`src/rtl/prim_pkg.sv`:
```
// Shared helpers for the primitive library: index-width computation used by
// arbiters and their benches.
package prim_pkg;

   // Width of an index able to address n items; never narrower than one bit.
   function automatic int unsigned idx_width(input int unsigned n);
      return (n <= 1) ? 1 : $clog2(n);
   endfunction

endpackage : prim_pkg

```
`src/rtl/prim_rr_pick.sv`:
```
// Combinational round-robin pick: finds the first set request at or above
// ptr, wrapping to index 0, and returns it one-hot and encoded.
module prim_rr_pick
   import prim_pkg::*;
#(
   parameter int unsigned N    = 4,
   parameter int unsigned IDXW = idx_width(N)
) (
   input  logic [N-1:0]    req,
   input  logic [IDXW-1:0] ptr,
   output logic [N-1:0]    gnt,
   output logic [IDXW-1:0] idx,
   output logic            any
);

   logic [N-1:0]   mask;
   logic [2*N-1:0] dbl;
   logic           found;

   // Double-width search: the lower half holds only requests at or above ptr,
   // the upper half holds all requests, so the first set bit is the winner.
   // NOTE: every output gets a default before the loop, otherwise the
   // "no request" path would infer latches.
   always_comb begin
      mask  = '0;
      gnt   = '0;
      idx   = '0;
      found = 1'b0;
      for (int i = 0; i < N; i++) begin
         mask[i] = (i >= int'(ptr));
      end
      dbl = {req, req & mask};
      for (int i = 0; i < 2 * N; i++) begin
         if (!found && dbl[i]) begin
            found        = 1'b1;
            gnt[i % N]   = 1'b1;
            idx          = IDXW'(i % N);
         end
      end
      any = found;
   end

endmodule : prim_rr_pick

```
`src/rtl/prim_rr_arb.sv`:
```
// Round-robin arbiter sharing one registered valid/ready output stage among
// N requesters. The most recent winner drops to lowest priority.
module prim_rr_arb
   import prim_pkg::*;
#(
   parameter int unsigned N               = 4,
   parameter int unsigned WIDTH           = 32,
   parameter bit          ZERO_ON_INVALID = 1'b0,
   localparam int unsigned IDXW           = idx_width(N)
) (
   input  logic                 clk,
   input  logic                 reset_n,
   input  logic [N-1:0]         req_vld_i,
   output logic [N-1:0]         req_rdy_o,
   input  logic [N*WIDTH-1:0]   req_dat_i,
   input  logic                 drdy_i,
   output logic                 dvld_o,
   output logic [WIDTH-1:0]     ddat_o,
   output logic [IDXW-1:0]      didx_o
);

   logic             dvld_q, dvld_d;
   logic [WIDTH-1:0] ddat_q, ddat_d;
   logic [IDXW-1:0]  didx_q, didx_d;
   logic [IDXW-1:0]  ptr_q,  ptr_d;

   logic [N-1:0]     win_gnt;
   logic [IDXW-1:0]  win_idx;
   logic             win_any;
   logic             open;

   prim_rr_pick #(
      .N    (N),
      .IDXW (IDXW)
   ) u_pick (
      .req (req_vld_i),
      .ptr (ptr_q),
      .gnt (win_gnt),
      .idx (win_idx),
      .any (win_any)
   );

   // The output stage can take a beat when it is empty or being drained.
   assign open      = drdy_i | ~dvld_q;
   assign req_rdy_o = open ? win_gnt : '0;

   // Next-state of the output stage and the priority pointer.
   always_comb begin
      dvld_d = dvld_q;
      ddat_d = ddat_q;
      didx_d = didx_q;
      ptr_d  = ptr_q;
      if (open) begin
         if (win_any) begin
            dvld_d = 1'b1;
            ddat_d = req_dat_i[int'(win_idx)*WIDTH +: WIDTH];
            didx_d = win_idx;
            ptr_d  = (win_idx == IDXW'(N - 1)) ? '0 : win_idx + IDXW'(1);
         end else begin
            dvld_d = 1'b0;
            if (ZERO_ON_INVALID) begin
               ddat_d = '0;
            end
         end
      end
   end

   // State registers; reset drops any held beat.
   // NOTE: non-blocking assignments keep every flop sampling pre-edge values.
   always_ff @(posedge clk or negedge reset_n) begin
      if (!reset_n) begin
         dvld_q <= 1'b0;
         ddat_q <= '0;
         didx_q <= '0;
         ptr_q  <= '0;
      end else begin
         dvld_q <= dvld_d;
         ddat_q <= ddat_d;
         didx_q <= didx_d;
         ptr_q  <= ptr_d;
      end
   end

   assign dvld_o = dvld_q;
   assign ddat_o = ddat_q;
   assign didx_o = didx_q;

endmodule : prim_rr_arb

```
`config.mk`:
```
export PLATFORM = asap7
export DESIGN_NAME = prim_rr_arb
export DESIGN_NICKNAME = d
export VERILOG_FILES = /design/src/rtl/prim_pkg.sv /design/src/rtl/prim_rr_pick.sv /design/src/rtl/prim_rr_arb.sv
export SDC_FILE = /design/constraint.sdc
export NUM_CORES = 1
export LEC_CHECK = 0
export ABC_CLOCK_PERIOD_IN_PS = 355
export BUFFER_PORTS_ARGS = -buffer_cell BUFx2_ASAP7_75t_R
export CAP_MARGIN = 30
export CORE_UTILIZATION = 35
export CORNER = TC
export DETAILED_ROUTE_END_ITERATION = 16
export GPL_ROUTABILITY_DRIVEN = 0
export GPL_TIMING_DRIVEN = 0
export PLACE_DENSITY = 0.66
export SKIP_LAST_GASP = 1
export SLEW_MARGIN = 10
export SYNTH_ARGS = -nofsm -noshare
export SYNTH_HDL_FRONTEND = slang
export SYNTH_SLANG_ARGS = --single-unit
```
`constraint.sdc`:
```
# times in ps, capacitances in fF
create_clock -name clk -period 355 [get_ports clk]
set_input_delay 17.75 -clock clk [delete_from_list [all_inputs] [get_ports clk]]
set_output_delay 17.75 -clock clk [all_outputs]
set_load 1 [all_outputs]
```
# --- Word-level counts from Yosys, hierarchy flattened ---
# Index checks and enable logic that the tools add are counted.
# Widths: inputs -> output; s select.
totals:
  ff_bits: 37
  input_bits: 135
  output_inout_bits: 39
  wordCells: 53
classes:
  addsub: 1
  order_cmp: 3
  n_eq_ne: 1
  shift: 1
  mux: 25
  bitwise_logic: 3
  reduce_logical: 15
op_table:
  columns: ["cell", "n"]
  rows:
  - ["$shiftx 128x8->32", 1]
  - ["$mux 1", 17]
  - ["$mux 2", 7]
  - ["$logic_and 1x1->1", 7]
  - ["$logic_not 1->1", 7]
  - ["$and 4x4->4", 1]
  - ["$ge 1x2->1 const A", 2]
  - ["$mux 4", 1]
  - ["$add 2x1->2 const B", 1]
  - ["$eq 2x2->1 const B", 1]
  - ["$ge 2x2->1 const A", 1]
  - ["$reduce_and 2->1", 1]
  - ["$not 1->1", 1]
  - ["$or 1x1->1", 1]

# --- Depth between registers and ports, before layout ---
# Gate-level depths: netlist of run 1.
depth:
  word_depth: 26
  ltp_mapped: 8
  mapped_depth_nobuf: 5

# --- Cells and area by module ---
# From an unflattened synthesis of run 1, not the netlist that was laid out.
hier_totals:
  hier_cells: 330
  hier_area_um2: 48.070
by_module_without_submodules:
  columns: ["mod", "instances", "cells_per_inst", "area_each_um2", "seq_area_each_um2"]
  rows:
  - ["prim_rr_arb", 1, 298, 44.761, 14.026]
  - ["prim_rr_pick", 1, 32, 3.310, 0.000]

# --- Worst setup path before layout of run 1 ---
# No wires, ideal clock.
synth_path:
  path_type: "register to register"
  startpoint: "reg ptr_q[0]"
  endpoint: "reg ddat_q[27], in the netlist ddat_o[27]"
  setup_time_ps: 8.5
  arrival_time_ps: 274.3
  required_ps: 346.5
  setup_slack_ps: 72.2
  stages_incl_launch_ff: 8
  path_buffers: 3
  synth_period_minus_slack_ps: 282.8
  cell_sequence: "DFFASRHQNx1 BUFx6f AO22x1 BUFx3 BUFx2 OA211x2 OR4x1 OA211x2"
synth_between:
  elab_chain_len: 25
  word_cells_on_any_way: 35
  classes_between: "3 x order compare; 1 x shift; 15 x mux; 1 x bitwise; 15 x reduce/logical"
synth_rtl:
  columns: ["item", "line_no", "text"]
  rows:
  - ["start: declaration", "prim_rr_arb.sv:25", "logic [IDXW-1:0] ptr_q, ptr_d;"]
  - ["start signal: assignment", "prim_rr_arb.sv:80", "ptr_q <= ptr_d;"]
  - ["$ge 1x2->1", "prim_rr_pick.sv:30", "mask[i] = (i >= int'(ptr));"]
  - ["$and 4x4->4 (*)", "prim_rr_pick.sv:32", "dbl = {req, req & mask};"]
  - ["$mux 1", "prim_rr_pick.sv:34", "if (!found && dbl[i]) begin"]
  - ["$logic_not 1->1", "prim_rr_pick.sv:34", null]
  - ["$logic_and 1x1->1", "prim_rr_pick.sv:34", null]
  - ["$mux 1", "prim_rr_pick.sv:34", null]
  - ["$logic_not 1->1", "prim_rr_pick.sv:34", null]
  - ["$logic_and 1x1->1", "prim_rr_pick.sv:34", null]
  - ["[... 9 more ...]", null, null]
  - ["$mux 1", "prim_rr_pick.sv:34", null]
  - ["$logic_not 1->1", "prim_rr_pick.sv:34", null]
  - ["$logic_and 1x1->1", "prim_rr_pick.sv:34", null]
  - ["$mux 1", "prim_rr_pick.sv:34", null]
  - ["$logic_not 1->1", "prim_rr_pick.sv:34", null]
  - ["$logic_and 1x1->1", "prim_rr_pick.sv:34", null]
  - ["$mux 2 / $mux 1 (equally long branches)", "prim_rr_pick.sv:34", null]
  - ["$shiftx 128x8->32 / $reduce_and 2->1 (equally long branches)", null, null]
  - ["end signal: assignment", "prim_rr_arb.sv:78", "ddat_q <= ddat_d;"]
  - ["end: declaration", "prim_rr_arb.sv:23", "logic [WIDTH-1:0] ddat_q, ddat_d;"]
# Mark *: on every way between the ends. The rest lies on a longest branch, timed or not.
# A chain may end at the register's enable or synchronous reset.

# --- Final worst setup path of run 1 ---
layout_path:
  startpoint: "reg ptr_q[0]"
  endpoint: "reg ddat_q[23], in the netlist ddat_o[23]"
# Same word-level chain as after synthesis.

==> results.txt, run 1 <==
----------------------------------------------------
[Outcome]
  Outcome ... complete, no violations

[Synthesis]
  Largest area contributor in the netlist ... OA211x2
  Number of instances in the synthesized netlist ... 401
  Syn Std Cell Area ... 49.1 µm²
  Most instantiated flip-flop cell in the synthesis netlist ... DFFASRHQNx1
  Number of distinct standard cells referenced by the synthesized netlist ... 25
  Post-Synthesis Mean Instance Area ... 0.122 µm²
  Synth top area cells ... OA211x2, DFFASRHQNx1, AO21x1
  Register area share after synthesis ... 0.286
  Number of synthesized register bits ... 37
  Async set or reset register ratio after synthesis ... 1.00
  Warning count from the yosys run ... 1
  Fraction of post-synthesis cell area in the top cell type by area ... 0.309

[Finish]
  Total of fill cells in the finished design ... 798
  Number of diodes added for antenna fixing ... 0
  Fraction of final layout cells sized beyond drive strength 1 ... 0.609
  Layout Cells excl Fill ... 705
  Most frequent standard cell in the layout excluding fill and tap cells ... BUFx2
  Leading cell types in the layout, fill and taps excluded ... BUFx2, OA211x2, AO21x1, INVx1
  Post-synthesis to final-layout area growth ... 36.2%
  Layout net count ... 753
  Final non-filler cell area ... 66.8 µm²
  Utilization of the core after routing ... 0.489

[Timing]
  Endpoints failing setup ... 0
  Max-slew headroom at the worst pin ... 0.449
  WHS ... 1.95 ps
  Setup TNS ... 0 ps
  Setup repair after global routing missed its margin ... no
  Max-slew violation total from the final report ... 0
  Part of the cycle the worst path needs ... 0.883
  Achievable frequency ... 3.19 GHz
  Final worst clock skew ... 4.31 ps
  Hold Vio Cnt, Final ... 0
  Final min period ... 313 ps
  Worst slew pin tran ... 176 ps

[Worst setup path]
  Largest fanout on the critical path ... 10
  Critical Path AT ... 355 ps
  Crit path required time ... 396 ps
  Worst setup path startpoint ... ptr_q[0]
  Crit path capture type ... flop
  Reg-to-reg startpoint ... ptr_q[0]
  Setup CP Type ... reg2reg
  Startpoint types ... flop

[Die]
  Starting density of the core ... 0.359
  Std-Cell Rows ... 43
  Die Ht ... 13.8 µm
  Die width ... 13.8 µm
  I/O pin cnt ... 174
  Core region area ... 137 µm²
  Area of the die ... 192 µm²

[Clock network]
  Number of H-tree levels ... 2
  Total clock buffers created by CTS ... 5
  CTS tree ... done
  Clock-pin slew of the registers on the worst-case setup and hold paths ... 26 ps
  Root Driver ... BUFx4
  Insertion delay to the later sink of the worst-skew pair ... 59 ps
  Maximum clock path buffer count ... 2
  Total clock sinks ... 37
  Post-CTS Repair Setup Buffers ... 0

[Place]
  Cell count after placement ... 694
  Port bufs ... 171
  Post-DP HPWL ... 1.26 mm
  Placed Instance Area ... 65.6 µm²

[Power and ir drop]
  Areal power density over the cells ... 10800 nW/µm²
  Maximum resistive drop on vdd ... 2.81 mV
  Leakage component of the power ... 50.1 nW

[Min path]
  Worst min path class ... in2async

[GRT]
  Maximum number of pins on one net before global-route repair ... 38
  Remaining global-route overflow ... 0
  Vias in the first global route ... 5044
  Global router's overall resource usage ... 0.103
  First-pass GRT wire length ... 2.50 mm

[Job]
  Maxcap violations ... 0

[Drt]
  Post-DRT Antenna Nets ... 0
  Total routed wire length on the M2 layer ... 593 µm
  Drt wl/cell ... 2.35 µm
  Drt total wl ... 1.66 mm
  DRC violation total after the first TritonRoute iteration ... 174
  Via/cell ratio ... 7.39
  Wire length on M3 ... 782 µm
  Remaining DRCs ... 0
  Number of vias in the routed layout ... 5207
  Detail Route M4 WL ... 190 µm
  First-pass iteration count of the detailed router ... 4

----------------------------------------------------
through the flow:
step / power, mW / worst slack, ps
finish: 0.723 / 41.5
global route: 0.752 / 36.3
CTS: 0.726 / 46.0
detailed placement: 0.629 / 52.2
global placement: 0.626 / 51.0
floorplan: 0.515 / 72.2
metal layers:
layer,vias up,share of wire,track usage
M7,-,0,0
M6,0,0,0
M5,0,0.055,0.0387
M4,97,0.11,0.0437
M3,428,0.47,0.207
M2,2752,0.36,0.215
M1,1930,-,-
flip-flops by register name (all words and copies together), names as in the netlist:
register	cells
ddat_o	32
didx_o	2
ptr_q	2
dvld_o	1
area by class of cell:
cell class                      count  area (µm²)  area share
Clock inverter                      1      0.0875     0.00131
Timing Repair Buffer              174        12.7       0.190
Buffer                             54        4.83      0.0722
Tap cell                           86        2.51      0.0375
Multi-Input combinational cell    268        28.3       0.424
Sequential cell                    37        14.0       0.210
Clock buffer                        7       0.919      0.0137
Tie cell                           37        1.62      0.0242
Inverter                           41        1.84      0.0275
synthesized netlist by cell type, types with 4 or more instances:
master / n
OA211x2: 130
AO21x1: 73
INVx1: 38
DFFASRHQNx1: 37
OR4x1: 33
BUFx2: 31
BUFx3: 12
BUFx6f: 8
NAND2x1: 6
AOI21x1: 4
path summary, 6_finish.rpt:
check	end	slack, ps	cells past startpoint
worst max-delay path	ddat_o[23]	42	7
worst min-delay path	didx_o[0]	2	2
worst max register to register	ddat_o[23]	42	7
worst min register to register	didx_o[1]	73	2
max in group asynchronous	ddat_o[25]	313	2
min in group clk	ptr_q[1]	5	3
kinds of logic after synthesis:
logic type	after synthesis	synth area share
AO/OA/AOI/OAI	216	0.473
buffers and inverters	95	0.136
flip-flops	37	0.286
other	1	0.000892
AND/OR/NAND/NOR	52	0.104
where the power goes:
part	total (mW)	leakage [nW]	internal, mW	switching, mW
logic	0.437	42.0	0.238	0.200
clock network	0.0964	1.31	0.0503	0.0460
registers	0.189	6.87	0.176	0.0129
total	0.723	50.1	0.465	0.259
repair_timing:
item | 4_1_cts | 5_1_grt
gates resized for setup | 0 | 0
hold buffers | 3 | 0
endpoints found under the hold margin | 38 | 0
critical path, cell delays in order, from the launching register on:
cell	delay, ps
DFFASRHQNx1	72
BUFx6f	30
NAND2x1	16
OA211x2	39
OA21x2	39
BUFx2	39
AO21x1	27
OA211x2	26
Power figures use the tool's default switching activity.
==> inputs of run 2 (changes only) <==
--- a/config.mk
+++ b/config.mk
@@ -18,4 +18,6 @@
 export SLEW_MARGIN = 10
 export SYNTH_ARGS = -nofsm -noshare
 export SYNTH_HDL_FRONTEND = slang
+export SYNTH_HIERARCHICAL = 1
+export SYNTH_MINIMUM_KEEP_SIZE = 0
 export SYNTH_SLANG_ARGS = --single-unit
==> run 2 against run 1 <==
  * Global-route usage is 1.8 points lower
  * Critical path depth up 2
  * Clock power fell by 25%
  * Register-to-register slack worse by 31 ps
  * Utilization down 0.48 points
  * Sequential share of layout area is 0.41 points higher
  * First-iteration DRC count is 68% lower
  * Routed wire length down 19%
  * Sequential power rose by 3%
  * Count of clock-buffer cells in the layout up 1
  * Critical endpoint is now ddat_o[16]
  * Largest cell class unchanged
==> results.txt, run 2 <==
----------------------------------------------------
[Clock network]
  Post-CTS Repair Setup Buffers ... 0
  Maximum clock path buffer count ... 2
  Number of H-tree levels ... 2
  Insertion delay to the later sink of the worst-skew pair ... 56 ps
  Total clock sinks ... 37
  Clock-pin slew of the registers on the worst-case setup and hold paths ... 22 ps
  Root Driver ... BUFx4
  Total clock buffers created by CTS ... 5
  CTS tree ... done

[Drt]
  Post-DRT Antenna Nets ... 0
  First-pass iteration count of the detailed router ... 4
  Via/cell ratio ... 6.49
  Remaining DRCs ... 0
  DRC violation total after the first TritonRoute iteration ... 56
  Number of vias in the routed layout ... 4107
  Drt total wl ... 1.35 mm
  Drt wl/cell ... 2.13 µm

[Timing]
  Achievable frequency ... 2.90 GHz
  Final min period ... 345 ps
  Part of the cycle the worst path needs ... 0.971
  Worst slew pin tran ... 173 ps
  Max-slew headroom at the worst pin ... 0.459
  Setup repair after global routing missed its margin ... no
  WHS ... 1.99 ps
  Final worst clock skew ... 3.41 ps
  Max-slew violation total from the final report ... 0
  Setup TNS ... 0 ps
  Endpoints failing setup ... 0
  Hold Vio Cnt, Final ... 0

[Worst setup path]
  Cell with the largest stage delay on the worst path ... DFFASRHQNx1
  Largest fanout on the critical path ... 10
  Crit path capture type ... flop
  Crit path required time ... 406 ps
  Startpoint types ... flop
  Largest stage delay on the critical path ... 64 ps
  Cell breakdown of the critical path ... INVx2 > INVx4 > OR3x1 > OA211x2 > BUFx2 > BUFx2 > AND2x2 > AO21x1 > AO221x2
  Cell with the most instances on the worst path ... BUFx2
  Critical Path AT ... 396 ps
  Setup CP Type ... reg2reg

[Outcome]
  Outcome ... complete, no violations

[GRT]
  Global router's overall resource usage ... 0.0854
  GR peak layer ... M2
  M4 Use GR ... 0.0194
  First-pass GRT wire length ... 2.04 mm
  Fraction of M2 tracks used by global routing ... 0.169
  Maximum number of pins on one net before global-route repair ... 38
  M3 track demand over resource ... 0.160
  Remaining global-route overflow ... 0
  Vias in the first global route ... 4111

[Finish]
  Number of diodes added for antenna fixing ... 0
  Layout net count ... 681
  Layout Cells excl Fill ... 633
  Fraction of final layout cells sized beyond drive strength 1 ... 0.722
  Largest register FFs ... 32
  Post-synthesis to final-layout area growth ... 36.4%
  Utilization of the core after routing ... 0.484
  Leading cell types in the layout, fill and taps excluded ... BUFx2, AND2x2, INVx1, DFFASRHQNx1, TIEHIx1
  Most frequent standard cell in the layout excluding fill and tap cells ... BUFx2

[Synthesis]
  Fraction of post-synthesis cell area in the top cell type by area ... 0.292
  Synth cell count leaders ... AND2x2, INVx1, DFFASRHQNx1
  Post-Synthesis Mean Instance Area ... 0.146 µm²
  Async set or reset register ratio after synthesis ... 1.00
  Syn Std Cell Area ... 48.1 µm²
  Number of synthesized register bits ... 37
  Largest area contributor in the netlist ... DFFASRHQNx1
  Number of distinct standard cells referenced by the synthesized netlist ... 30
  Most frequent cell after synthesis ... AND2x2
  Synth top area cells ... DFFASRHQNx1, AO211x2, AND2x2
  Number of instances in the synthesized netlist ... 330
  Register area share after synthesis ... 0.292
  Most instantiated flip-flop cell in the synthesis netlist ... DFFASRHQNx1
  Warning count from the yosys run ... 33

[Power and ir drop]
  Leakage component of the power ... 46.2 nW
  Maximum resistive drop on vdd ... 3.02 mV
  Overall power of the completed layout ... 0.749 mW
  Areal power density over the cells ... 11400 nW/µm²

[Die]
  I/O pin cnt ... 174
  Core region area ... 135 µm²
  Die width ... 13.7 µm
  Die Ht ... 13.7 µm
  Std-Cell Rows ... 43
  Area of the die ... 188 µm²
  Starting density of the core ... 0.355

[Min path]
  Worst min path class ... in2async

[Place]
  Cell count after placement ... 622
  Port bufs ... 170
  Post-DP HPWL ... 1.12 mm

[Job]
  Maxcap violations ... 0

----------------------------------------------------
run 2: changes by cell type after synthesis, sizes merged, moves of 18 or more:
| cell | delta |
|---|---|
| AND2 | +68 |
| AO211 | +36 |
| OA211 | -112 |
| AO21 | -49 |
| BUF | -26 |
| OR4 | -32 |
| AO31 | +18 |
run 2: repair_timing:
action / in CTS / in global routing
setup endpoints to repair: 19 / 16
endpoints found under the hold margin: 38 / 1
hold buffers: 2 / 1
resized for setup: 3 / 2
run 2: worst paths after layout:
| check | from | end | slack, ps | depth (start not counted) |
|---|---|---|---|---|
| max | ptr_q[1] | ddat_o[16] | 10 | 9 |
| min | reset_n | ddat_o[10] | 2 | 2 |
| max reg2reg | ptr_q[1] | ddat_o[16] | 10 | 9 |
| min reg2reg | didx_o[0] | didx_o[0] | 57 | 1 |
| max in group asynchronous | reset_n | ddat_o[31] | 314 | 2 |
| min in group clk | req_dat_i[17] | ddat_o[17] | 2 | 3 |
run 2: area by class of cell:
type,instances,area [µm²]
multi-input combinational,219,29.5
sequential,37,14.0
fill,723,69.9
timing repair buffer,173,12.6
tap,86,2.51
buffer,28,2.49
clock buffer,8,0.729
inverter,45,2.06
tie,37,1.62
run 2: critical path, delay by kind of cell, from the launching register on:
family	cells	cell delay, ps
simple gates	2	59
buf+inv	4	117
compound gates	3	95
flops	1	64
run 2: per-layer routing:
metal / wire [µm] / vias up
M1: - / 1542
M2: 473 / 2111
M3: 597 / 295
M4: 92 / 159
M5: 186 / 0
M6: 0 / 0
M7: 0 / -
run 2: cell families after synthesis:
family | Yosys count | share of synthesized area
AOI/OAI and AO/OA | 125 | 0.431
xor gates and xnor gates | 1 | 0.00334
buffers and inverters | 73 | 0.0931
DFF | 37 | 0.292
other | 1 | 0.000910
and+or+nand+nor | 93 | 0.180
run 2: per-stage QoR:
step           setup WS, ps  area, µm²
4_1_cts                6.17       65.5
6_report               10.2       65.6
3_5_place_dp          -6.20       64.5
5_1_grt                1.19       65.6
3_3_place_gp          -5.01       64.5
2_1_floorplan          29.5       49.6
run 2: power breakdown:
part	internal [mW]	switching (mW)
Combinational	0.259	0.224
Sequential	0.180	0.0137
Clock	0.0337	0.0390
Total	0.473	0.276
==> inputs of run 3 (changes only) <==
--- a/config.mk
+++ b/config.mk
@@ -8,12 +8,12 @@
 export ABC_CLOCK_PERIOD_IN_PS = 355
 export BUFFER_PORTS_ARGS = -buffer_cell BUFx2_ASAP7_75t_R
 export CAP_MARGIN = 30
-export CORE_UTILIZATION = 35
+export CORE_UTILIZATION = 49
 export CORNER = TC
 export DETAILED_ROUTE_END_ITERATION = 16
 export GPL_ROUTABILITY_DRIVEN = 0
 export GPL_TIMING_DRIVEN = 0
-export PLACE_DENSITY = 0.66
+export PLACE_DENSITY = 0.86
 export SKIP_LAST_GASP = 1
 export SLEW_MARGIN = 10
 export SYNTH_ARGS = -nofsm -noshare
==> run 3 against run 2 <==
  * Via count increased by 2.3%
  * Register-to-register slack is essentially flat
  * Cell count rose by 2.7%
  * Largest cell class unchanged
  * Largest power group unchanged
==> results.txt, run 3 (synthesized netlist as in run 2, its figures left out) <==
----------------------------------------------------
[Finish]
  Final non-filler cell area ... 67.5 µm²
  Utilization of the core after routing ... 0.707
  Leading cell types in the layout, fill and taps excluded ... BUFx2, AND2x2, INVx1, DFFASRHQNx1, TIEHIx1
  Largest register FFs ... 32
  Most frequent standard cell in the layout excluding fill and tap cells ... BUFx2
  Post-synthesis to final-layout area growth ... 40.5%
  Number of diodes added for antenna fixing ... 0
  Layout net count ... 712
  Fraction of final layout cells sized beyond drive strength 1 ... 0.737

[Drt]
  Number of vias in the routed layout ... 4202
  Via/cell ratio ... 6.46
  First-pass iteration count of the detailed router ... 4
  Drt wl/cell ... 2.06 µm
  Drt total wl ... 1.34 mm
  DRC violation total after the first TritonRoute iteration ... 88
  Remaining DRCs ... 0
  Post-DRT Antenna Nets ... 0

[Worst setup path]
  Largest fanout on the critical path ... 10
  Largest stage delay on the critical path ... 66 ps
  Cell with the largest stage delay on the worst path ... DFFASRHQNx1
  Critical Path AT ... 382 ps
  Setup slack of the worst register-to-register path ... 9 ps
  Crit path required time ... 391 ps
  Cell breakdown of the critical path ... INVx2 > INVx4 > OR3x1 > OA211x2 > INVx1 > BUFx3 > AO211x2 > AO31x2
  Largest delay contributor family on the critical path ... buffers and inverters
  Startpoint types ... flop
  CP bufs+invs ... 4
  Crit path capture type ... flop
  Setup CP Type ... reg2reg

[Die]
  Area of the die ... 142 µm²
  Core region area ... 95.5 µm²
  I/O pin cnt ... 174
  Std-Cell Rows ... 36
  Die Ht ... 11.9 µm
  Starting density of the core ... 0.503
  Die width ... 11.9 µm

[Job]
  Maxcap violations ... 0

[Place]
  Placed Instance Area ... 64.1 µm²
  Port bufs ... 170
  Post-DP HPWL ... 1.07 mm

[Clock network]
  Root Driver ... BUFx2
  Number of H-tree levels ... 2
  Post-CTS Repair Setup Buffers ... 0
  Maximum clock path buffer count ... 2
  CTS tree ... done
  Total clock buffers created by CTS ... 5
  Clock-pin slew of the registers on the worst-case setup and hold paths ... 37 ps
  Insertion delay to the later sink of the worst-skew pair ... 52 ps
  Total clock sinks ... 37

[GRT]
  Global router's overall resource usage ... 0.111
  First-pass GRT wire length ... 1.97 mm
  Remaining global-route overflow ... 0
  Vias in the first global route ... 4279
  Maximum number of pins on one net before global-route repair ... 38

[Timing]
  Part of the cycle the worst path needs ... 0.974
  Setup repair after global routing missed its margin ... no
  Hold Vio Cnt, Final ... 0
  Max-slew headroom at the worst pin ... 0.437
  Worst slew pin tran ... 180 ps
  Endpoints failing setup ... 0
  Achievable frequency ... 2.89 GHz
  Max-slew violation total from the final report ... 0
  Final worst clock skew ... 4.48 ps
  Final min period ... 346 ps

[Power and ir drop]
  Leakage component of the power ... 48.6 nW
  Areal power density over the cells ... 11300 nW/µm²
  Maximum resistive drop on vdd ... 3.48 mV

[Min path]
  Worst min path class ... in2reg

[Outcome]
  Outcome ... complete, no violations

----------------------------------------------------
run 3: tightest hold or removal path, cell delays in order:
cell	delay [ps]
BUFx2	16
AO211x2	24
AO31x2	19
run 3: where the power goes:
part / leakage, nW / total [mW] / internal, mW / switching, mW
Combinational: 41.1 / 0.489 / 0.263 / 0.226
Clock: 1.02 / 0.0821 / 0.0406 / 0.0415
Sequential: 6.46 / 0.194 / 0.180 / 0.0141
Total: 48.6 / 0.765 / 0.484 / 0.282
run 3: routing by layer:
metal	global-route usage	routed length, µm	vias up
M7	0	0	-
M6	0	0	0
M5	0.0725	167	4
M4	0.0269	127	171
M3	0.231	641	339
M2	0.214	404	2084
M1	-	-	1604
run 3: area by class of cell:
class                           instances  area, µm²
Inverter                               45       2.06
Clock buffer                            8      0.846
Sequential cell                        37       14.0
Fill cell                             476       28.0
Tie cell                               37       1.62
Timing Repair Buffer                  204       14.9
Tap cell                               72       2.10
Buffer                                 28       2.49
Multi-Input combinational cell        219       29.5
run 3: metrics by stage:
step,hold slack (ps),worst slack [ps],power [mW],setup TNS (ps),std cells
finish,1.32,9.36,0.765,0,650
global route,0.0883,1.88,0.792,0,650
CTS,0.0599,8.68,0.760,0,625
detailed placement,48.2,-6.81,0.677,-83.5,608
global placement,47.6,1.37,0.669,0,608
floorplan,-3.41,29.5,0.555,0,366
run 3: final timing paths:
path                                    to  cells past startpoint           from
worst min register to register   didx_o[0]                      1      didx_o[0]
min in group asynchronous       ddat_o[10]                      2        reset_n
max in group asynchronous        didx_o[0]                      2        reset_n
worst max-delay path            ddat_o[21]                      8       ptr_q[1]
worst max register to register  ddat_o[21]                      8       ptr_q[1]
worst min-delay path             ddat_o[9]                      3  req_dat_i[73]
run 3: repair_timing:
item / 4_1_cts / 5_1_grt
gates resized for setup: 3 / 2
endpoints found under the setup margin: 18 / 16
hold buffers: 9 / 25
hold endpoints to repair: 45 / 19
